The PDK used here is IHP SG13G2 with a modified .lib file: the timing, capacitance and power values were changed, while the .lef, .gds and wire RC files are unchanged. All results below are for the modified .lib, and differ from what the original PDK gives.

--- config.mk ---
export PLATFORM = ihp-sg13g2
export DESIGN_NAME = jr_fetch_ctrl
export DESIGN_NICKNAME = d
export VERILOG_FILES = /design/src/rtl/fetch_pkg.sv /design/src/rtl/pc_next_sel.sv /design/src/rtl/jr_fetch_ctrl.sv
export SDC_FILE = /design/constraint.sdc
export NUM_CORES = 1
export LEC_CHECK = 0
export BUFFER_PORTS_ARGS = -buffer_cell sg13g2_buf_2
export CAP_MARGIN = 20
export CORE_MARGIN = 24
export CORE_UTILIZATION = 40
export DETAILED_ROUTE_END_ITERATION = 8
export GPL_TIMING_DRIVEN = 0
export LIB_FILES = /design/modified/sg13g2_stdcell_typ_1p20V_25C.lib
export PLACE_DENSITY = 0.67
export SLEW_MARGIN = 40
export SYNTH_ARGS = -nofsm -noshare
export SYNTH_HDL_FRONTEND = slang
export SYNTH_HIERARCHICAL = 1
export SYNTH_SLANG_ARGS = --single-unit
--- constraint.sdc ---
create_clock -name clk -period 4.1 [get_ports clk]
set_input_delay 0.41 -clock clk [delete_from_list [all_inputs] [get_ports clk]]
set_output_delay 0.41 -clock clk [all_outputs]
set_load 0.05 [all_outputs]
--- src/rtl/fetch_pkg.sv ---
// Shared constants and state type for the jr-aware fetch PC controller.
package fetch_pkg;
  localparam int          PC_W     = 10;
  localparam logic [9:0]  RESET_PC = 10'd0;
  localparam int          FETCH_W  = 2;

  typedef enum logic {
    RUN     = 1'b0,
    WAIT_JR = 1'b1
  } fetch_state_e;
endpackage

--- src/rtl/pc_next_sel.sv ---
// Combinational next-PC / next-state priority select for the fetch controller.
module pc_next_sel
  import fetch_pkg::*;
(
  input  fetch_state_e    state,
  input  logic [PC_W-1:0] pc,
  input  logic            stall,
  input  logic            flush,
  input  logic [PC_W-1:0] flush_target,
  input  logic            dec_jump,
  input  logic [PC_W-1:0] dec_jump_target,
  input  logic            jr_detect,
  input  logic            jr_src_ready,
  input  logic [PC_W-1:0] jr_src_val,
  input  logic            jr_out,
  input  logic [PC_W-1:0] jr_addr,
  output logic [PC_W-1:0] pc_nxt,
  output fetch_state_e    state_nxt
);

  always_comb begin
    pc_nxt    = pc;
    state_nxt = state;
    if (flush) begin
      pc_nxt    = flush_target;
      state_nxt = RUN;
    end else if (state == WAIT_JR) begin
      // a resolve pulse seen while running is stale and never reaches here
      if (jr_out) begin
        pc_nxt    = jr_addr;
        state_nxt = RUN;
      end
    end else if (stall) begin
      pc_nxt = pc;
    end else if (jr_detect) begin
      if (jr_src_ready) pc_nxt = jr_src_val;
      else              state_nxt = WAIT_JR;
    end else if (dec_jump) begin
      pc_nxt = dec_jump_target;
    end else begin
      pc_nxt = pc + PC_W'(FETCH_W);
    end
  end

endmodule

--- src/rtl/jr_fetch_ctrl.sv ---
// 2-wide fetch PC controller that freezes on unresolved jr until the RS broadcasts.
// Optional macro JR_PERF_EN adds a saturating WAIT_JR cycle counter output.
//
// state   | meaning
// RUN     | fetching; pc advances, jumps or redirects each cycle
// WAIT_JR | jr target unknown; fetch frozen until jr_out or flush
module jr_fetch_ctrl
  import fetch_pkg::*;
(
  input  logic            clk,
  input  logic            rst,
  input  logic            stall,
  input  logic            flush,
  input  logic [PC_W-1:0] flush_target,
  input  logic            dec_jump,
  input  logic [PC_W-1:0] dec_jump_target,
  input  logic            jr_detect,
  input  logic            jr_src_ready,
  input  logic [PC_W-1:0] jr_src_val,
  input  logic            jr_out,
  input  logic [PC_W-1:0] jr_addr,
  output logic [PC_W-1:0] pc_out,
  output logic [1:0]      fetch_valid,
  output logic            jr_wait
`ifdef JR_PERF_EN
  ,
  output logic [15:0]     jr_wait_cycles
`endif
);

  fetch_state_e    state, state_nxt;
  logic [PC_W-1:0] pc, pc_nxt;

  pc_next_sel u_sel (
    .state           (state),
    .pc              (pc),
    .stall           (stall),
    .flush           (flush),
    .flush_target    (flush_target),
    .dec_jump        (dec_jump),
    .dec_jump_target (dec_jump_target),
    .jr_detect       (jr_detect),
    .jr_src_ready    (jr_src_ready),
    .jr_src_val      (jr_src_val),
    .jr_out          (jr_out),
    .jr_addr         (jr_addr),
    .pc_nxt          (pc_nxt),
    .state_nxt       (state_nxt)
  );

  always_ff @(posedge clk) begin
    if (rst) begin
      pc    <= RESET_PC;
      state <= RUN;
    end else begin
      pc    <= pc_nxt;
      state <= state_nxt;
    end
  end

  assign pc_out      = pc;
  assign fetch_valid = {2{state == RUN}};
  assign jr_wait     = (state == WAIT_JR);

`ifdef JR_PERF_EN
  always_ff @(posedge clk) begin
    if (rst)
      jr_wait_cycles <= 16'd0;
    else if (state == WAIT_JR && jr_wait_cycles != 16'hFFFF)
      jr_wait_cycles <= jr_wait_cycles + 16'd1;
  end
`endif

endmodule

--- ihp-sg13g2_excerpts/config.mk ---
# Excerpt of ihp-sg13g2/config.mk
# A value set with ?= is a default, which the design's own settings replace.
export DONT_USE_CELLS += \
sg13g2_lgcp_1 \
sg13g2_sighold \
sg13g2_slgcp_1 \
sg13g2_dfrbp_2
export IO_PLACER_V ?= Metal2
export IO_PLACER_H ?= Metal3
export CORE_MARGIN ?= 17.5
export PLACE_DENSITY ?= 0.65
export MIN_ROUTING_LAYER    ?= Metal2
export MAX_ROUTING_LAYER    ?= Metal5
--- ihp-sg13g2_excerpts/tech.lef ---
# Excerpt of ihp-sg13g2/lef/sg13g2_tech.lef
LAYER Metal1
  TYPE ROUTING ;
  DIRECTION HORIZONTAL ;
  PITCH 0.42 ;
  WIDTH 0.16 ;
END Metal1
LAYER Metal2
  TYPE ROUTING ;
  DIRECTION VERTICAL ;
  PITCH 0.48 ;
  WIDTH 0.20 ;
END Metal2
LAYER Metal3
  TYPE ROUTING ;
  DIRECTION HORIZONTAL ;
  PITCH 0.42 ;
  WIDTH 0.20 ;
END Metal3
LAYER Metal4
  TYPE ROUTING ;
  DIRECTION VERTICAL ;
  PITCH 0.48 ;
  WIDTH 0.20 ;
END Metal4
LAYER Metal5
  TYPE ROUTING ;
  DIRECTION HORIZONTAL ;
  PITCH 0.42 ;
  WIDTH 0.20 ;
END Metal5
# Excerpt of ihp-sg13g2/lef/sg13g2_stdcell.lef
SITE CoreSite
  CLASS CORE ;
  SIZE 0.48 BY 3.78 ;
END CoreSite
--- ihp-sg13g2_excerpts/setRC.tcl ---
# Excerpt of ihp-sg13g2/setRC.tcl
# kohm/um and pF/um, for estimates until the routed wires are extracted.
set_layer_rc -layer Metal2 -resistance 2.53519E-03 -capacitance 1.69121E-04
set_layer_rc -layer Metal3 -resistance 1.54329E-03 -capacitance 1.82832E-04
set_layer_rc -layer Metal4 -resistance 6.31424E-04 -capacitance 1.66454E-04
set_layer_rc -layer Metal5 -resistance 6.84051E-04 -capacitance 8.57431E-05
set_wire_rc -signal -resistance 2.07259E-03 -capacitance 1.73072E-04
set_wire_rc -clock -resistance 2.48603E-03 -capacitance 1.44812E-04
--- ihp-sg13g2_excerpts/modified/cells.lib ---
/* Modified .lib (not the original IHP SG13G2 values) */
/* Excerpt of the modified library that the flow read. Cells: for some kinds of gate, the type with
   the most total area after synthesis (run 1). Some cells of the worst setup path after synthesis
   (run 1) are included. Some of that path's arcs have their delay table, with only the index points
   near the path's slews and loads. Where several tables fit an arc's edges, the slowest sets its
   delay; tables that set no delay on this path are left out. Further tables are examples, with
   their first few index points only. Everything else is left out. */
/* /design/modified/sg13g2_stdcell_typ_1p20V_25C.lib (modified) */
library (sg13g2_stdcell_typ_1p20V_25C) {
  delay_model : table_lookup;
  capacitive_load_unit (1,pf);
  leakage_power_unit : "1pW";
  time_unit : "1ns";
  voltage_unit : "1V";
  nom_voltage : 1.2;
  power_lut_template (POWER_7x7ds1) {
    variable_1 : input_transition_time;
    variable_2 : total_output_net_capacitance;
  }
  lu_table_template (TIMING_DELAY_7x7ds1) {
    variable_1 : input_net_transition;
    variable_2 : total_output_net_capacitance;
  }
  power_lut_template (passive_POWER_7x1ds1) {
    variable_1 : input_transition_time;
  }
  cell (sg13g2_a21oi_1) {
    area : 9.072;
    cell_leakage_power : 72.1205;
    pin (Y) {
      direction : "output";
      function : "!((A1*A2)+B1)";
      timing () {
        related_pin : "A1";
        timing_sense : negative_unate;
        timing_type : combinational;
        cell_rise (TIMING_DELAY_7x7ds1) {
          index_1 ("0.0186, 0.0966");
          index_2 ("0.001, 0.0234, 0.039");
          values ( \
            "0.0694271, 0.26448, 0.397729", \
            "0.107519, 0.31252, 0.446396" \
          );
        }
      }
    }
    pin (A1) {
      direction : "input";
      capacitance : 0.00241114;
    }
    pin (A2) {
      direction : "input";
      capacitance : 0.00243959;
    }
    pin (B1) {
      direction : "input";
      capacitance : 0.00230263;
    }
  }
  cell (sg13g2_and2_1) {
    area : 9.072;
    cell_leakage_power : 61.9245;
    pin (X) {
      direction : "output";
      function : "(A*B)";
      timing () {
        related_pin : "A";
        timing_sense : positive_unate;
        timing_type : combinational;
        cell_rise (TIMING_DELAY_7x7ds1) {
          index_1 ("0.0186, 0.0966, 0.174");
          index_2 ("0.001, 0.0234, 0.039");
          values ( \
            "0.079557, 0.162098, 0.214542", \
            "0.118185, 0.201894, 0.254246", \
            "0.143533, 0.228234, 0.280858" \
          );
        }
      }
    }
    pin (A) {
      direction : "input";
      capacitance : 0.00200862;
    }
    pin (B) {
      direction : "input";
      capacitance : 0.00200353;
    }
  }
  cell (sg13g2_buf_16) {
    area : 45.36;
    cell_leakage_power : 651.133;
    pin (X) {
      direction : "output";
      function : "A";
    }
    pin (A) {
      direction : "input";
      capacitance : 0.0129579;
    }
  }
  cell (sg13g2_buf_8) {
    area : 23.5872;
    pin (X) {
      direction : "output";
      function : "A";
      timing () {
        related_pin : "A";
        timing_sense : positive_unate;
        timing_type : combinational;
        cell_rise (TIMING_DELAY_7x7ds1) {
          index_1 ("0.174, 0.3294");
          index_2 ("0.001, 0.1872");
          values ( \
            "0.118276, 0.194256", \
            "0.153844, 0.234287" \
          );
        }
      }
    }
    pin (A) {
      direction : "input";
      capacitance : 0.00650999;
    }
  }
  cell (sg13g2_dfrbpq_1) {
    area : 48.9888;
    cell_leakage_power : 357.361;
    pin (Q) {
      direction : "output";
      function : "IQ";
      timing () {
        related_pin : "CLK";
        timing_sense : non_unate;
        timing_type : rising_edge;
        cell_rise (TIMING_DELAY_7x7ds1) {
          index_1 ("0.0186, 0.0966");
          index_2 ("0.039, 0.0648");
          values ( \
            "0.28871, 0.367049", \
            "0.330416, 0.408364" \
          );
        }
      }
    }
    pin (CLK) {
      direction : "input";
      capacitance : 0.00213265;
      internal_power () {
        rise_power (passive_POWER_7x1ds1) {
          index_1 ("0.0186, 0.0966");
          values ( \
            "0.0086165, 0.00831519" \
          );
        }
      }
    }
    pin (D) {
      direction : "input";
      capacitance : 0.00109311;
    }
    pin (RESET_B) {
      direction : "input";
      capacitance : 0.00391673;
    }
    ff (IQ,IQN) {
      clear : "RESET_B'";
      clocked_on : "CLK";
      next_state : "D";
    }
  }
  cell (sg13g2_inv_1) {
    area : 5.4432;
    cell_leakage_power : 23.3112;
    pin (Y) {
      direction : "output";
      function : "!(A)";
      timing () {
        related_pin : "A";
        timing_sense : negative_unate;
        timing_type : combinational;
        cell_rise (TIMING_DELAY_7x7ds1) {
          index_1 ("0.0186, 0.0966");
          index_2 ("0.001, 0.0234");
          values ( \
            "0.0382503, 0.157908", \
            "0.0740901, 0.236925" \
          );
        }
      }
    }
    pin (A) {
      direction : "input";
      capacitance : 0.0026954;
    }
  }
  cell (sg13g2_mux2_1) {
    area : 18.144;
    cell_leakage_power : 96.0722;
    pin (X) {
      direction : "output";
      function : "(!S*A0)+(S*A1)";
      timing () {
        related_pin : "S";
        timing_sense : negative_unate;
        timing_type : combinational;
        when : "(A0 * !A1)";
        cell_fall (TIMING_DELAY_7x7ds1) {
          index_1 ("0.174, 0.3294");
          index_2 ("0.001, 0.0234");
          values ( \
            "0.373003, 0.500165", \
            "0.431899, 0.559243" \
          );
        }
      }
    }
    pin (A0) {
      direction : "input";
      capacitance : 0.00250249;
    }
    pin (A1) {
      direction : "input";
      capacitance : 0.00259615;
    }
    pin (S) {
      direction : "input";
      capacitance : 0.00454528;
    }
  }
  cell (sg13g2_nand2_1) {
    area : 7.2576;
    cell_leakage_power : 47.9349;
    pin (Y) {
      direction : "output";
      function : "!(A*B)";
    }
    pin (A) {
      direction : "input";
      capacitance : 0.00323224;
    }
    pin (B) {
      direction : "input";
      capacitance : 0.00333549;
    }
  }
  cell (sg13g2_nand3_1) {
    area : 9.072;
    pin (Y) {
      direction : "output";
      function : "!(A*B*C)";
      timing () {
        related_pin : "C";
        timing_sense : negative_unate;
        timing_type : combinational;
        cell_fall (TIMING_DELAY_7x7ds1) {
          index_1 ("0.0186, 0.0966");
          index_2 ("0.001, 0.0234, 0.039");
          values ( \
            "0.0748679, 0.252192, 0.37393", \
            "0.10859, 0.29313, 0.41552" \
          );
        }
      }
    }
    pin (A) {
      direction : "input";
      capacitance : 0.00322534;
    }
    pin (B) {
      direction : "input";
      capacitance : 0.00337063;
    }
    pin (C) {
      direction : "input";
      capacitance : 0.00333667;
    }
  }
  cell (sg13g2_nor2b_2) {
    area : 12.7008;
    cell_leakage_power : 91.993;
    pin (Y) {
      direction : "output";
      function : "!(A+!B_N)";
      internal_power () {
        related_pin : "B_N";
        rise_power (POWER_7x7ds1) {
          index_1 ("0.0186, 0.0966");
          index_2 ("0.001, 0.0468, 0.078");
          values ( \
            "0.00497004, 0.00525288, 0.00524161", \
            "0.00488893, 0.00516145, 0.00516405" \
          );
        }
      }
    }
    pin (A) {
      direction : "input";
      capacitance : 0.00521792;
    }
    pin (B_N) {
      direction : "input";
      capacitance : 0.00246603;
    }
  }
  cell (sg13g2_nor3_2) {
    area : 16.3296;
    pin (Y) {
      direction : "output";
      function : "!(A+B+C)";
      timing () {
        related_pin : "B";
        timing_sense : negative_unate;
        timing_type : combinational;
        cell_rise (TIMING_DELAY_7x7ds1) {
          index_1 ("0.174, 0.3294");
          index_2 ("0.001, 0.0468");
          values ( \
            "0.196191, 0.613636", \
            "0.230234, 0.708138" \
          );
        }
      }
    }
    pin (A) {
      direction : "input";
      capacitance : 0.00529891;
    }
    pin (B) {
      direction : "input";
      capacitance : 0.00529166;
    }
    pin (C) {
      direction : "input";
      capacitance : 0.0051261;
    }
  }
  cell (sg13g2_o21ai_1) {
    area : 9.072;
    cell_leakage_power : 82.316;
    pin (Y) {
      direction : "output";
      function : "!((A1+A2)*B1)";
      timing () {
        related_pin : "A1";
        timing_sense : negative_unate;
        timing_type : combinational;
        cell_rise (TIMING_DELAY_7x7ds1) {
          index_1 ("0.0186, 0.0966");
          index_2 ("0.001, 0.0234, 0.039");
          values ( \
            "0.112962, 0.37793, 0.559363", \
            "0.161139, 0.432694, 0.614606" \
          );
        }
      }
      internal_power () {
        related_pin : "B1";
        rise_power (POWER_7x7ds1) {
          index_1 ("0.0186, 0.0966, 0.174");
          index_2 ("0.001, 0.0234, 0.039");
          values ( \
            "0.0012083, 0.00157471, 0.00156927", \
            "0.00109887, 0.00140631, 0.00143412", \
            "0.00120466, 0.00130311, 0.00140039" \
          );
        }
      }
    }
    pin (A1) {
      direction : "input";
      capacitance : 0.00320297;
    }
    pin (A2) {
      direction : "input";
      capacitance : 0.00317357;
    }
    pin (B1) {
      direction : "input";
      capacitance : 0.00304915;
    }
  }
  cell (sg13g2_or4_1) {
    area : 14.5152;
    cell_leakage_power : 45.9203;
    pin (X) {
      direction : "output";
      function : "(A+B+C+D)";
      timing () {
        related_pin : "A";
        timing_sense : positive_unate;
        timing_type : combinational;
        cell_rise (TIMING_DELAY_7x7ds1) {
          index_1 ("0.0186, 0.0966, 0.174");
          index_2 ("0.001, 0.0234");
          values ( \
            "0.0709275, 0.144051", \
            "0.116162, 0.189124", \
            "0.147419, 0.221678" \
          );
        }
      }
    }
    pin (A) {
      direction : "input";
      capacitance : 0.00214792;
    }
    pin (B) {
      direction : "input";
      capacitance : 0.00207263;
    }
    pin (C) {
      direction : "input";
      capacitance : 0.00204544;
    }
    pin (D) {
      direction : "input";
      capacitance : 0.0019773;
    }
  }
  cell (sg13g2_tiehi) {
    area : 7.2576;
    cell_leakage_power : 36.001;
    pin (L_HI) {
      direction : "output";
      function : "1";
    }
  }
  cell (sg13g2_xor2_1) {
    area : 14.5152;
    cell_leakage_power : 73.9268;
    pin (X) {
      direction : "output";
      function : "(A^B)";
      timing () {
        related_pin : "A";
        timing_sense : non_unate;
        timing_type : combinational;
        cell_rise (TIMING_DELAY_7x7ds1) {
          index_1 ("0.0186, 0.0966, 0.174");
          index_2 ("0.001, 0.0234");
          values ( \
            "0.0669479, 0.21736", \
            "0.0995671, 0.255094", \
            "0.119529, 0.286858" \
          );
        }
      }
    }
    pin (A) {
      direction : "input";
      capacitance : 0.00551546;
    }
    pin (B) {
      direction : "input";
      capacitance : 0.00493019;
    }
  }
}
(results with the modified .lib)
* Yosys cells after proc, flatten, opt, wreduce, memory -nomap -nowiden
Index checks and enable logic that the tools add are counted.
Word-level totals: bits of input ports 48, output and inout bits 13, bits in registers 11
Operators by class: add/sub/neg operators 1, reductions and logical operators 2, equal/unequal tests 3, multiplexer cells 12, bitwise operators 1
Operators by type and width (number):
- $mux W10 | 7
- $add A10 B2 Y10 const B | 1
- $mux W1 | 5
- $ne A4 B2 Y1 const B | 1
- $ne A3 B1 Y1 const B | 1
- $ne A3 B3 Y1 const B | 1
- $reduce_and A3 Y1 | 1
- $reduce_or A2 Y1 | 1
- $not A1 Y1 | 1

* Depth between registers and ports, before layout
Gate-level depths: netlist (run 1).
depth in word-level cells 6, gate-level depth with buffers 8

* By module
The synthesis (run 1) kept the hierarchy.
Modules (own cells, without submodules):
- pc_next_sel | instances 1, area each 1460.2 sq um, sequential area each 0.0 sq um, cells an instance 141
- jr_fetch_ctrl | instances 1, area each 743.9 sq um, sequential area each 538.9 sq um, cells an instance 26

* Worst setup path before layout (run 1)
Ideal clock, no wire load.
kind register to register, start point register pc[2], in the netlist pc_out[2], end point register pc[8], in the netlist pc_out[8], data arrival time 1.763 ns, slack 2.201 ns, cell stages (with the launch flop) 8, clock period less this slack 1.899 ns, library setup time 0.136 ns, buffers on the path 1, path through dfrbpq_1 > buf_8 > nand3_1 > nor3_2 > mux2_1 > nand2b_2 > nand3_1 > nor2b_2
On the way: word-level cells in the longest chain between the ends 6
RTL lines:
- start, declared | line jr_fetch_ctrl.sv:32 | logic [PC_W-1:0] pc, pc_nxt;
- start signal, assigned | line jr_fetch_ctrl.sv:56 | pc <= pc_nxt;
- $add A10 B2 Y10 | line pc_next_sel.sv:41 | pc_nxt = pc + PC_W'(FETCH_W);
- $mux W10 | line pc_next_sel.sv:38 | end else if (dec_jump) begin
- $mux W10 | line pc_next_sel.sv:35 | end else if (jr_detect) begin
- $mux W10 | line pc_next_sel.sv:33 | end else if (stall) begin
- $mux W10 | line pc_next_sel.sv:27 | end else if (state == WAIT_JR) begin
- $mux W10 | line pc_next_sel.sv:24 | if (flush) begin
- net pc_nxt[8] | line jr_fetch_ctrl.sv:32
The timed path passes the listed nets, and every way through them passes these cells. The select of a mux whose other input is x is not followed. A chain may end at the register's enable or synchronous reset.

* Worst setup path in the final report (run 1)
start point input dec_jump, end point register pc[6], in the netlist pc_out[6]
On the way: word-level cells in the longest chain between the ends 5
RTL lines:
- start, declared | line jr_fetch_ctrl.sv:15 | input logic dec_jump,
- $mux W10 | line pc_next_sel.sv:38
- $mux W10 | line pc_next_sel.sv:35
- $mux W10 | line pc_next_sel.sv:33
- $mux W10 | line pc_next_sel.sv:27
- $mux W10 | line pc_next_sel.sv:24
- net pc_nxt[6] | line jr_fetch_ctrl.sv:32
The timed path passes the listed nets, and every way through them passes these cells. The select of a mux whose other input is x is not followed.

* The excerpt's cells in the synthesized netlist (run 1)
Instances and area:
- dfrbpq_1 | number 11, area of all instances 538.9 sq um
- o21ai_1 | number 19, area of all instances 172.4 sq um
- nor2b_2 | number 13, area of all instances 165.1 sq um
- a21oi_1 | number 17, area of all instances 154.2 sq um
- mux2_1 | number 6, area of all instances 108.9 sq um
- nand2_1 | number 15, area of all instances 108.9 sq um
- buf_16 | number 2, area of all instances 90.7 sq um
- buf_8 | number 3, area of all instances 70.8 sq um
- and2_1 | number 7, area of all instances 63.5 sq um
- or4_1 | number 3, area of all instances 43.5 sq um
- inv_1 | number 7, area of all instances 38.1 sq um
- nand3_1 | number 4, area of all instances 36.3 sq um
- nor3_2 | number 1, area of all instances 16.3 sq um
- xor2_1 | number 1, area of all instances 14.5 sq um
- tiehi | number 1, area of all instances 7.3 sq um
- types not in the excerpt (18) | number 57, area of all instances 574.7 sq um
- total | number 167, area of all instances 2204.1 sq um

* Cell delays on the worst setup path before layout (run 1)
Ideal clock, no wire load.
Launch: kind register to register, launch clock arrival 0.0000 ns
Arcs:
- dfrbpq_1 | timing arc CLK -> Q, edge in and out rise -> rise, input slew 0.0000 ns, fanout 2, load capacitance 0.0566 pF, cell delay 0.3323 ns
- buf_8 | timing arc A -> X, edge in and out rise -> rise, input slew 0.2575 ns, fanout 6, load capacitance 0.0205 pF, cell delay 0.1456 ns
- nand3_1 | timing arc B -> Y, edge in and out rise -> fall, input slew 0.0350 ns, fanout 7, load capacitance 0.0206 pF, cell delay 0.2345 ns
- nor3_2 | timing arc B -> Y, edge in and out fall -> rise, input slew 0.2752 ns, fanout 2, load capacitance 0.0080 pF, cell delay 0.2887 ns
- mux2_1 | timing arc S -> X, edge in and out rise -> fall, input slew 0.2183 ns, fanout 1, load capacitance 0.0062 pF, cell delay 0.4192 ns
- nand2b_2 | timing arc B -> Y, edge in and out fall -> rise, input slew 0.0986 ns, fanout 1, load capacitance 0.0035 pF, cell delay 0.0574 ns
- nand3_1 | timing arc C -> Y, edge in and out rise -> fall, input slew 0.0438 ns, fanout 1, load capacitance 0.0024 pF, cell delay 0.0972 ns
- nor2b_2 | timing arc B_N -> Y, edge in and out fall -> fall, input slew 0.0806 ns, fanout 1, load capacitance 0.0011 pF, cell delay 0.1879 ns
End of the path: data arrival time 1.7629 ns, required time 3.9636 ns, slack 2.2007 ns

(results with the modified .lib)
==> impl.org, run 1 <==
** Global route
- First-pass GRT wire length :: between 9000 and 10000 µm
- The via count of the first global-routing pass is around 1400.
- Overflow left after global routing :: 0
- Global routing used between 5 and 6% of the available tracks across all layers.
- Largest net degree at the start of global routing :: 9
- The number of antenna violations at the first check in global routing is 0.

** Placement
- Port bufs :: 57
- Final weighted congestion of routability-driven global placement :: 0.5465
- Counting tap cells, the placed design contains a total of 241 instances.
- In this run the cell area measured after placement is 0.002845 mm².
- Once detailed placement completed, the half-perimeter wirelength came to around 5500 µm.

** Setup path
- Data on the critical path is required at its endpoint by 4.11 ns.
- Of all nets on the critical path, the largest fanout is 8.
- The worst setup path is captured at a register.
- Class of the most critical setup path :: input port to register
- Arrival time at the worst endpoint :: 1.94 ns
- Kind of launch point of the worst setup path :: input port
- Worst R2R Setup Slack :: ~2.2 ns

** Pwr
- Overall power of the completed layout :: ~230 µW
- Dividing total power by cell area gives a power density of 81.08 mW/mm².
- Static Leakage :: ~0.089 µW
- IR analysis of the VDD net gives a maximum drop of 0.9836 mV.

** Floorplan
- From bottom edge to top edge, the die measures 122.2 µm.
- In this run the count of I/O pins placed on the die edge is 61.
- The design received a total of 0 well taps at floorplan.
- Die W :: 122.2 µm
- Num rows :: 18
- The die covers 0.01494 mm².
- Initial Util :: 43.83%
- Core region area :: 0.005030 mm²

** Drt
- Routed length on Metal2 :: 3275 µm
- Wire segments on Metal3 add up to 2911 µm in the final route.
- Wire length on Metal4 :: 214 µm
- The first detailed-routing pass took 4 iterations.
- ANT nets after route :: 0
- Routed wire length :: 6402 µm
- The first routing iteration left 127 violations.
- The detailed router placed 1446 vias in this run.
- After detailed routing, the average wire length per cell comes to between 20 and 30 µm.
- After detailed routing, the number of vias per cell comes to ~6.
- Post-route DRC violation count :: 0

** Finish
- Final cell count without fillers :: 245
- Count of antenna diodes in the layout :: 0
- After routing the design area is 0.002898 mm².
- The area growth from synthesis to layout is 31.44%.
- The post-route netlist has around a third of its cells at a drive strength greater than 1.
- Number of nets in the final layout :: between 200 and 300
- FILL cells :: 300

** Yosys
- A synthesized cell averages 13.20 µm².
- Counting flops and latches in the post-synthesis netlist gives 11.
- Number of library cell types mapped by synthesis :: 33
- The Yosys step of the flow raised 4 warnings.
- For this run, the leading register cell type out of synthesis is dfrbpq_1.
- Summing every instance area after synthesis gives 0.002204 mm².
- Sequential cell area fraction in the yosys report :: 24.45%
- Cells after Synth :: 167

** Clock network
- TritonCTS built the clock tree.
- Post-CTS repair changed the size of 0 cells.
- For this design, the CTS-stage hold fixing added 0 buffers.
- Number of buffers inserted to repair setup after CTS :: 0
- Maximum buffer depth of the clock tree :: 2
- TritonCTS buffer count :: 3
- Depth of the CTS H-tree :: 1
- In this run the clock root is driven by a buf_4.
- The clock reaches the later pin of the worst-skew pair after 0.17 ns.
- Counting every sink on the clock net gives 11.
- Clock-pin slew was measured on the worst setup and hold paths at 0.05 ns.

** Timing
- The max-fanout violation count was 0.
- Hold Violations, Final :: 0
- Across the routed clock network, the largest skew measured is roughly 0.0045 ns.
- RSZ-0062 raised after global routing :: no
- Sum of negative setup slack :: 0 ns
- In the finished design, the share of the clock period the worst path needs comes to 47.06%.
- Setup violations remaining at the end of the flow were counted as 0.
- Worst slew margin relative to its limit :: 82.79%
- Fmax achieved :: 0.5183 GHz
- Max Slew Vio Count :: 0
- Crit path time final :: 1.929 ns
- Least-Margin Pin Slew :: between 0.4 and 0.5 ns

** Min path
- Hold crit path type :: input port to register

** Run
- Max-capacitance violation count :: 0

** Outcome
- Run status :: completed
[where the power goes]
part	total, µW	internal (µW)	switching, µW
clock	39.6	16.4	23.2
combinational	70.9	25.6	45.2
sequential	124	119	5.06
total	235	161	73.4
[critical path: stages]
cell and delay (ns):
buf_2 0.06, buf_2 0.08, buf_1 0.12, nor2_1 0.41, o21ai_1 0.18, a21oi_1 0.16, a21oi_1 0.08, o21ai_1 0.17
nor2b_2 0.25
[cells in the mapped netlist, types with 3 or more instances]
library cell  count  share of area, %
dfrbpq_1         11                24
a21oi_1          17               7.0
nor2b_1           3               1.2
a22oi_1          11               5.4
a221oi_1          4               2.6
nor2b_2          13               7.5
mux2_1            6               4.9
nand2b_1          6               2.5
or4_1             3               2.0
o21ai_1          19               7.8
inv_1             7               1.7
or2_1             3               1.2
nand3_1           4               1.6
buf_8             3               3.2
buf_1             7               2.3
and2_1            7               2.9
nand2_1          15               4.9
nand4_1           4               2.0
nor2_1            7               2.3
[path summary, 6_finish.rpt]
check,depth (start not counted),start,endpoint
hold / removal,2,rst,pc_out[7]$_SDFF_PP0_
hold reg to reg,3,pc_out[9]$_SDFF_PP0_,pc_out[9]$_SDFF_PP0_
setup reg to reg,6,pc_out[3]$_SDFF_PP0_,pc_out[8]$_SDFF_PP0_
setup / recovery,9,dec_jump,pc_out[6]$_SDFF_PP0_
[registers in the layout (all words and copies together), names as in the netlist]
signal,flops
pc_out,10
jr_wait,1
[area by class of cell]
| class | count | area [µm²] | share of cell area [%] |
|---|---|---|---|
| multi-input combinational | 133 | 1375 | 47.46 |
| timing repair buffer | 64 | 567.9 | 19.60 |
| sequential | 11 | 538.9 | 18.60 |
| buffer | 15 | 244.9 | 8.453 |
| tie | 11 | 79.83 | 2.755 |
| clock buffer | 4 | 52.62 | 1.816 |
| inverter | 7 | 38.10 | 1.315 |
[through the flow]
step / hold slack, ns / utilization [%] / setup slack, ns
floorplan: 0.4789 / - / 2.201
detailed placement: 0.5967 / 56.57 / 2.037
finish: 0.4163 / 57.61 / 2.171
global route: 0.4130 / 57.61 / 2.081
CTS: 0.4122 / 57.61 / 2.208
global placement: 0.5854 / 55.56 / 2.084
[placed cells by master (no fill, tap or decap), drive strengths merged, types with 8 or more instances in the layout]
master,n
dfrbpq,11
nor2b,16
nand2,15
a22oi,11
nor2,8
buf,82
o21ai,19
tiehi,11
a21oi,17
[metal layers]
metal | vias up | global-route usage, % | part of all wire [%]
Metal2 | 647 | 14.32 | 51
Metal4 | 0 | 0 | 3.3
Metal3 | 55 | 8.747 | 45
Metal5 | - | 0 | 0
Metal1 | 744 | - | -
[logic make-up (layout without fill, tap and decap cells)]
logic type / count (synthesis) / in the layout / share of synthesized area (%)
AO/OA/AOI/OAI: 51 / 51 / 22.87
XOR/XNOR: 1 / 1 / 0.6586
buffers and inverters: 22 / 90 / 12.84
flip-flops: 11 / 11 / 24.45
multiplexers: 6 / 6 / 4.939
other: 1 / 11 / 0.3293
AND/OR/NAND/NOR: 75 / 75 / 33.92
(Power assumes the default switching activity.)
==> run 2, diff against run 1 <==
==> constraint.sdc (replaced) <==
create_clock -name clk -period 2 [get_ports clk]
set_input_delay 0.2 -clock clk [delete_from_list [all_inputs] [get_ports clk]]
set_output_delay 0.2 -clock clk [all_outputs]
set_load 0.05 [all_outputs]
(results with the modified .lib)
==> run 2 against run 1 <==
  * Final cell count grew 0.82%
  * Combinational power grew 100%
  * Routed wire length shrank 0.33%
  * Sequential cell count is the same
  * Largest cell class unchanged
  * Sequential share of layout area shrank 0.093 points
  * Clock power grew 110%
  * Sequential power grew 110%
  * Via count shrank 1.1%
  * Clock skew shrank 0.00082 ns
  * Non-clock buffer count grew 2
==> impl.org, run 2 (synthesized netlist as in run 1, its figures left out) <==
** Outcome
- The run finished with clean final reports.

** Finish
- Multi-input gate area in the final layout :: 0.001375 mm²
- Layout Area Growth over Synthesis :: 32.10%
- At the end of the flow, the number of nets in the layout was 296.
- Sequential cell area :: 538.9 µm²
- In the final layout, the share of cells above drive strength 1 is 34.01%.
- Most frequent standard cell in the layout excluding fill and tap cells :: buf_2
- Count of antenna diodes in the layout :: 0
- The filler cells instantiated in the layout total 301.
- Leaving out fill and tap cells, the most frequent cells in the layout are buf_2 (60), o21ai_1 (19), a21oi_1 (17), buf_1 (16), nand2_1 (15).
- Flip-flop count of the largest register after layout :: 10

** Drt
- The count of nets left with antenna violations once routing finished came out at 0.
- After detailed routing, the number of vias per cell comes to roughly 5.8.
- For this block, the initial DRC count from the detailed router was 133.
- First-pass detailed-route iteration total :: 4
- In the routed design, unresolved DRC markers number 0.
- After detailed routing, the total wire length is 6381 µm.
- Post-detailed-route wirelength per cell :: ~26 µm
- Via count :: roughly 1400

** Clock network
- TritonCTS sink count :: 11
- Counting the buffers created by CTS gives 3.
- CTS hold repair buffers :: 0
- The tree is rooted in a buf_4.
- The later pin in the worst-skew pair is clocked with a latency of between 0.15 and 0.2 ns.
- In this run the number of H-tree levels came out at 1.
- TritonCTS built the clock tree.
- Count of instances resized after the clock tree is built :: 0
- Maximum buffer depth of the clock tree :: 2
- Reg clk slew, reported paths :: around 0.050 ns

** Timing
- Hold Violations, Final :: 0
- Setup violations remaining at the end of the flow were counted as 0.
- Fmax achieved :: about 0.53 GHz
- Counting I/O delays and the setup requirement, the final critical path takes 1.874 ns.
- Worst slew margin relative to its limit :: 82.60%
- After layout, the worst path uses between 90% and 100% of the clock period.
- Setup repair after global routing left no endpoint under its margin.
- Max Slew Vio Count :: 0
- Sum of negative setup slack :: 0 ns
- Setup slack on the critical path of the routed design comes to between 0.1 and 0.15 ns.
- Max-fanout violation count :: 0
- Across the routed clock network, the largest skew measured is 0.003688 ns.
- At the pin with the least slew margin, the transition time is 0.4362 ns.

** Floorplan
- The design received a total of 0 well taps at floorplan.
- Die boundary height :: 122.2 µm
- The floorplan step defined a die boundary enclosing 0.01494 mm².
- The region available for standard cell placement spans 0.005030 mm².
- From left edge to right edge, the die measures around 120 µm.
- # IOs :: 61
- Num rows :: 18
- Initial Util :: a little over two fifths

** Pwr
- In this run the power density over the cells is 165.6 mW/mm².
- Summed over all cells, the static leakage comes to 0.08842 µW.
- Across the VDD grid, the largest voltage drop is 2.018 mV.

** Setup path
- The critical path starts at pc_out[3]$_SDFF_PP0_.
- Cell class contributing the biggest share of worst-path delay :: simple AND/OR/NAND/NOR gates
- Arrival time at the worst endpoint :: 1.90 ns
- The worst register-to-register path begins at pc_out[3]$_SDFF_PP0_.
- Highest-delay cell along the critical path :: mux2_1
- CP max FO :: 7
- Setup slack on the worst reg-to-reg path comes out at 0.13 ns.
- The critical path contains buffers and inverters numbering 0 combined.
- Length in cells of the worst reg-to-reg path :: 6
- Critical path required time :: 2.02 ns
- Category of the worst setup path capture point :: register
- Slowest cell delay on critical path :: around 0.44 ns
- Cell-by-cell listing of the critical path :: nand3_1 -> nor3_2 -> mux2_1 -> nand2b_2 -> nand3_1 -> nor2b_2
- Class of the most critical setup path :: register to register
- Most prevalent standard cell on the critical path :: nand3_1
- Setup crit end :: pc_out[8]$_SDFF_PP0_
- Kind of launch point of the worst setup path :: register
- In this run the critical register-to-register path is captured at pc_out[8]$_SDFF_PP0_.
- Cell count along the critical path :: 6

** Global route
- The first global-routing pass estimated 9021 µm of wire.
- Number of antenna violations at the first check in global routing :: 0
- Overflow left after global routing :: 0
- The via count of the first global-routing pass is 1402.
- Entering global routing, the biggest net connects 9 pins.
- Global routing consumed, over all layers together, 5.603% of the routing resources.

** Min path
- Hold crit path type :: input port to register

** Run
- Max-cap violations in this run came to 0.

** Placement
- Placement Setup Slack :: about 0.13 ns
- Detailed placement ended at an HPWL of 5480 µm.
- Final weighted congestion of routability-driven global placement :: 0.5465
- Port buffering added 57 buffers.
## run 2: metrics by stage
step / std cells / hold slack, ns / util, % / power [µW] / cell area (µm²)
2_1_floorplan: 177 / 0.2689 / - / 351.6 / 2277
3_5_place_dp: 241 / 0.3867 / 56.57 / 402.8 / 2845
6_report: 247 / 0.2064 / 57.90 / 482.3 / 2912
4_1_cts: 245 / 0.2022 / 57.61 / 487.6 / 2898
5_1_grt: 247 / 0.2030 / 57.90 / 513.4 / 2912
3_3_place_gp: 234 / 0.3754 / 55.56 / 396.2 / 2794
## run 2: cell type report
type | count | share of cell area, %
buffer | 15 | 8.411
multi-input combinational | 133 | 47.23
timing repair buffer | 66 | 20.00
inverter | 7 | 1.308
sequential | 11 | 18.50
tie | 11 | 2.741
clock buffer | 4 | 1.807
## run 2: power by group
part           switching [µW]  total, µW  internal (µW)
Clock                    48.1       81.8           33.6
Sequential               10.4        255            245
Combinational            92.4        145           52.9
Total                     151        482            331
## run 2: how the worst min path moves through the flow
stage | start | to | depth (start not counted)
final | rst | pc_out[7]$_SDFF_PP0_ | 2
after floorplan | rst | pc_out[7]$_SDFF_PP0_ | 1
after global placement | rst | pc_out[7]$_SDFF_PP0_ | 2
after global routing | rst | pc_out[7]$_SDFF_PP0_ | 2
after CTS | rst | pc_out[7]$_SDFF_PP0_ | 2
after detailed placement | rst | pc_out[7]$_SDFF_PP0_ | 2
## run 2: what timing repair did
| item | 4_1_cts | 5_1_grt |
|---|---|---|
| hold endpoints to repair | 0 | 0 |
| endpoints found under the setup margin | 0 | 1 |
| setup buffers | 0 | 2 |
## run 2: routing by layer
metal	up-vias	wire length (µm)	global-route usage, %
Metal5	-	0	0
Metal4	0	277	0
Metal1	748	-	-
Metal2	625	3222	14.32
Metal3	57	2881	8.747
==> run 3, diff against run 2 <==
--- a/config.mk
+++ b/config.mk
@@ -12,9 +12,8 @@
 export DETAILED_ROUTE_END_ITERATION = 8
 export GPL_TIMING_DRIVEN = 0
 export LIB_FILES = /design/modified/sg13g2_stdcell_typ_1p20V_25C.lib
-export PLACE_DENSITY = 0.67
+export PLACE_DENSITY = 0.69
 export SLEW_MARGIN = 40
 export SYNTH_ARGS = -nofsm -noshare
 export SYNTH_HDL_FRONTEND = slang
-export SYNTH_HIERARCHICAL = 1
 export SYNTH_SLANG_ARGS = --single-unit
(results with the modified .lib)
==> run 3 against run 2 <==
  * Sequential share of layout area grew 1.5 points
  * Sequential power grew 2%
  * Critical endpoint is now pc_out[6]$_SDFFE_PP0P_
  * Non-clock buffer count down 3
  * Routed wire length is 4.7% lower
  * Combinational power fell by 5%
  * Power decreased by 1.1%
  * Synthesized cell count shrank 9.6%
  * Design area shrank 7.7%
==> impl.org, run 3 <==
** Timing
- The final hold violation count was 0.
- Least-Margin Pin Slew :: 0.4465 ns
- Worst slew margin relative to its limit :: 82.19%
- Final setup viols :: 0
- Setup clock skew after layout :: 0.003995 ns
- Fin crit share :: 80.72%
- Setup total negative slack on the finished layout was measured at 0 ns.
- Setup repair after global routing left no endpoint under its margin.
- Crit path time final :: 1.614 ns
- Fmax achieved :: 0.6194 GHz
- Max-fanout violation count :: 0
- After layout, the worst setup slack is 0.3856 ns.
- The number of pins exceeding their max-slew limit in the final report was 0.

** Floorplan
- After floorplanning, the core was sized to cover 0.004768 mm².
- Tap cell count :: 0
- 61 I/O pins were placed.
- For this configuration, the core starts out at a cell density of 41.70%.
- Num rows :: 18
- Die area :: roughly 0.014 mm²
- Measured along the y axis, the die boundary spans approximately 120 µm.
- Measured along the x axis, the die boundary spans between 100 and 150 µm.

** Clock network
- The number of setup buffers added after CTS is 0.
- Buffers inserted to repair hold after CTS numbered 0.
- Clk root buf :: buf_4
- Depth of the CTS H-tree :: 1
- Clock-pin slew was measured on the worst setup and hold paths at 0.04 ns.
- TritonCTS built the clock tree.
- No sink is reached through more buffers than the 2 on the longest clock path.
- TritonCTS sink count :: 11
- Worst-skew pair later-pin latency :: 0.17 ns
- Count of instances resized after the clock tree is built :: 0
- TritonCTS buffer count :: 3

** Placement
- OpenSTA, run right after detailed placement, puts the worst setup slack at 0.2567 ns.
- The congestion estimate from routability-driven global placement came to 0.5830.
- Post-detailed-placement half-perimeter wirelength :: ~5300 µm
- Input and output buffers added on the ports amount to 57.

** Yosys
- Summing the areas of all xor and xnor instances in the mapped netlist gives 3.650% of the synthesized area.
- Main combinational cell family by area after synthesis :: simple AND/OR/NAND/NOR gates
- Cells after Synth :: roughly 150
- Post-synthesis instance area :: 0.001989 mm²
- Summing the areas of all and, or, nand and nor instances in the mapped netlist gives 33.21% of the synthesized area.
- Avg Cell Area, Syn :: 13.17 µm²
- The synthesized netlist contains 33 unique library cells.
- Summed over its instances, the top area cell type makes up 27.10% of the synthesized netlist area.
- Counting flops and latches in the post-synthesis netlist gives 11.
- By count the netlist is led by o21ai_1 (23), a21oi_1 (11), dfrbpq_1 (11).
- Share of synthesized area spent on multiplexers :: 0%
- Commonest register cell after synthesis :: dfrbpq_1
- For this run, the number of Yosys warnings is 1.
- By area the synthesized netlist is led by dfrbpq_1 (27%), o21ai_1 (10%), a221oi_1 (5.1%).
- For this run, the register share of the synthesized area comes to 27.10%.
- The synthesized design spends more area on one cell type than any other, namely dfrbpq_1.
- Among all cell types in the netlist, the one instantiated most often is o21ai_1.
- Summing the areas of all compound-gate instances in the mapped netlist gives 24.63% of the synthesized area.

** Setup path
- Kind of launch point of the worst setup path :: register
- The critical path starts at jr_wait$_SDFF_PP0_.
- Along the worst path, the maximum fanout reaches 8.
- Length in cells of the worst reg-to-reg path :: 7
- Class of the most critical setup path :: register to register
- Setup crit end :: pc_out[6]$_SDFFE_PP0P_
- STA classifies the critical path endpoint as a register.
- The startpoint identified for the worst register-to-register timing path is jr_wait$_SDFF_PP0_.
- In this run the critical register-to-register path is captured at pc_out[6]$_SDFFE_PP0P_.
- Data on the critical path arrives at its endpoint at 1.63 ns.
- At the worst endpoint, the required time is 2.02 ns.
- Worst R2R Setup Slack :: 0.39 ns

** Pwr
- Switching power :: 153.0 µW
- Static Leakage :: 0.08477 µW
- In this run the power density over the cells is 177.4 mW/mm².
- Clk pwr share :: between 10% and 20%
- Comb power frac :: roughly 29%
- The internal power of the cells totals roughly 320 µW.
- Power comes to 476.9 µW.
- Proportion of power drawn by flip-flops and latches :: a little over half
- The worst-case IR drop observed on VDD is around 1.1 mV.
- In this run switching power makes up 32.08% of total power.

** Global route
- The via count of the first global-routing pass was 1389.
- Number of antenna violations at the first check in global routing :: 0
- Overflow left after global routing :: 0
- The first global-routing pass estimated 9252 µm of wire.
- For this run, the total global-route usage over all layers was measured as 5.934%.
- Entering global routing, the biggest net connects 9 pins.

** Finish
- The post-route netlist has a little over a third of its cells at a drive strength greater than 1.
- The final layout contains ~280 nets.
- For this run, the share of the core covered by cells in the final layout is between 50% and 60%.
- Leaving out fill and tap cells, the most frequent cell in the layout is buf_2.
- The library cells used most frequently in the layout, excluding fill and tap cells, are buf_2 (64), o21ai_1 (23), buf_1 (12).
- The register with the most flip-flops in the layout has 10 of them.
- Count of antenna diodes in the layout :: 0
- Layout Area Growth over Synthesis :: 35.22%

** Outcome
- The run finished with clean final reports.

** Min path
- The min-delay analysis places its worst path in the category input port to register.

** Drt
- After detailed routing, the average wire length per cell comes to 26.44 µm.
- Post-route DRC violation count :: 0
- Before antenna repair, the detailed router went through 4 iterations.
- Using the TritonRoute via totals, the vias-per-cell ratio works out to 5.778.
- Routed wire length :: 6082 µm
- Via count :: between 1000 and 1500
- ANT nets after route :: 0
- Starting DRC count in detailed routing :: 84

** Run
- The tool flagged a number of max-cap violations equal to 0.
==> run 3: cell types whose count changed after synthesis, sizes merged, moves of 5 or more <==
cell / delta
mux2: -6
nor2: +5
nor4: +7
a21oi: -6
nor2b: -8
and2: -5
a22oi: -6
==> run 3: kinds of logic after synthesis <==
group	Yosys count
DFF	11
and+or+nand+nor	65
other	1
AOI/OAI and AO/OA	48
xor gates and xnor gates	5
buffers and inverters	21
==> run 3: worst max-delay path, stage by stage, from the launching register on <==
cell and delay, ns:
dfrbpq_1 0.21, buf_8 0.09, buf_2 0.09, buf_1 0.14, nor4_1 0.32, nor4_1 0.19
a221oi_1 0.29, nor2_1 0.15
==> run 3: routing by layer <==
metal	global-route usage, %	share of wire, %	vias to the layer above	wire (µm)
Metal4	0	3.0	0	185
Metal5	0	0	-	0
Metal2	14.79	52	605	3136
Metal1	-	-	694	-
Metal3	9.557	45	30	2760
==> run 3: how the worst min path moves through the flow <==
stage,startpoint,cells past startpoint,slack (ns),end
after global routing,rst,2,0.23,pc_out[2]$_SDFFE_PP0P_
after CTS,rst,2,0.21,pc_out[2]$_SDFFE_PP0P_
final,rst,2,0.22,pc_out[2]$_SDFFE_PP0P_
after detailed placement,rst,2,0.39,pc_out[2]$_SDFFE_PP0P_
after global placement,pc_out[0]$_SDFFE_PP0P_,2,0.38,pc_out[0]$_SDFFE_PP0P_
after floorplan,flush_target[7],2,0.39,pc_out[7]$_SDFFE_PP0P_
==> run 3: power groups by stage <==
stage | clock, µW | sequential [µW] | combinational [µW]
floorplan | 0 | 287 | 60.6
global placement | 0 | 261 | 133
detailed placement | 0 | 261 | 138
CTS | 83.5 | 259 | 139
global route | 91.8 | 261 | 154
finish | 80.3 | 259 | 138
==> run 3: area by class of cell <==
type                       count  area [µm²]
sequential                    11       538.9
fill                         293        2079
multi-input combinational    118        1223
tie                           11       79.83
inverter                       8       43.55
timing repair buffer          65       575.2
buffer                        13       176.0
clock buffer                   4       52.62
==> run 3: stage by stage <==
| step | area, µm² | hold WS (ns) | std cells |
|---|---|---|---|
| final | 2689 | 0.2216 | 230 |
| after detailed placement | 2636 | 0.3938 | 226 |
| after global placement | 2578 | 0.3843 | 218 |
| after global routing | 2689 | 0.2282 | 230 |
| after floorplan | 2061 | 0.3901 | 161 |
| after CTS | 2689 | 0.2141 | 230 |
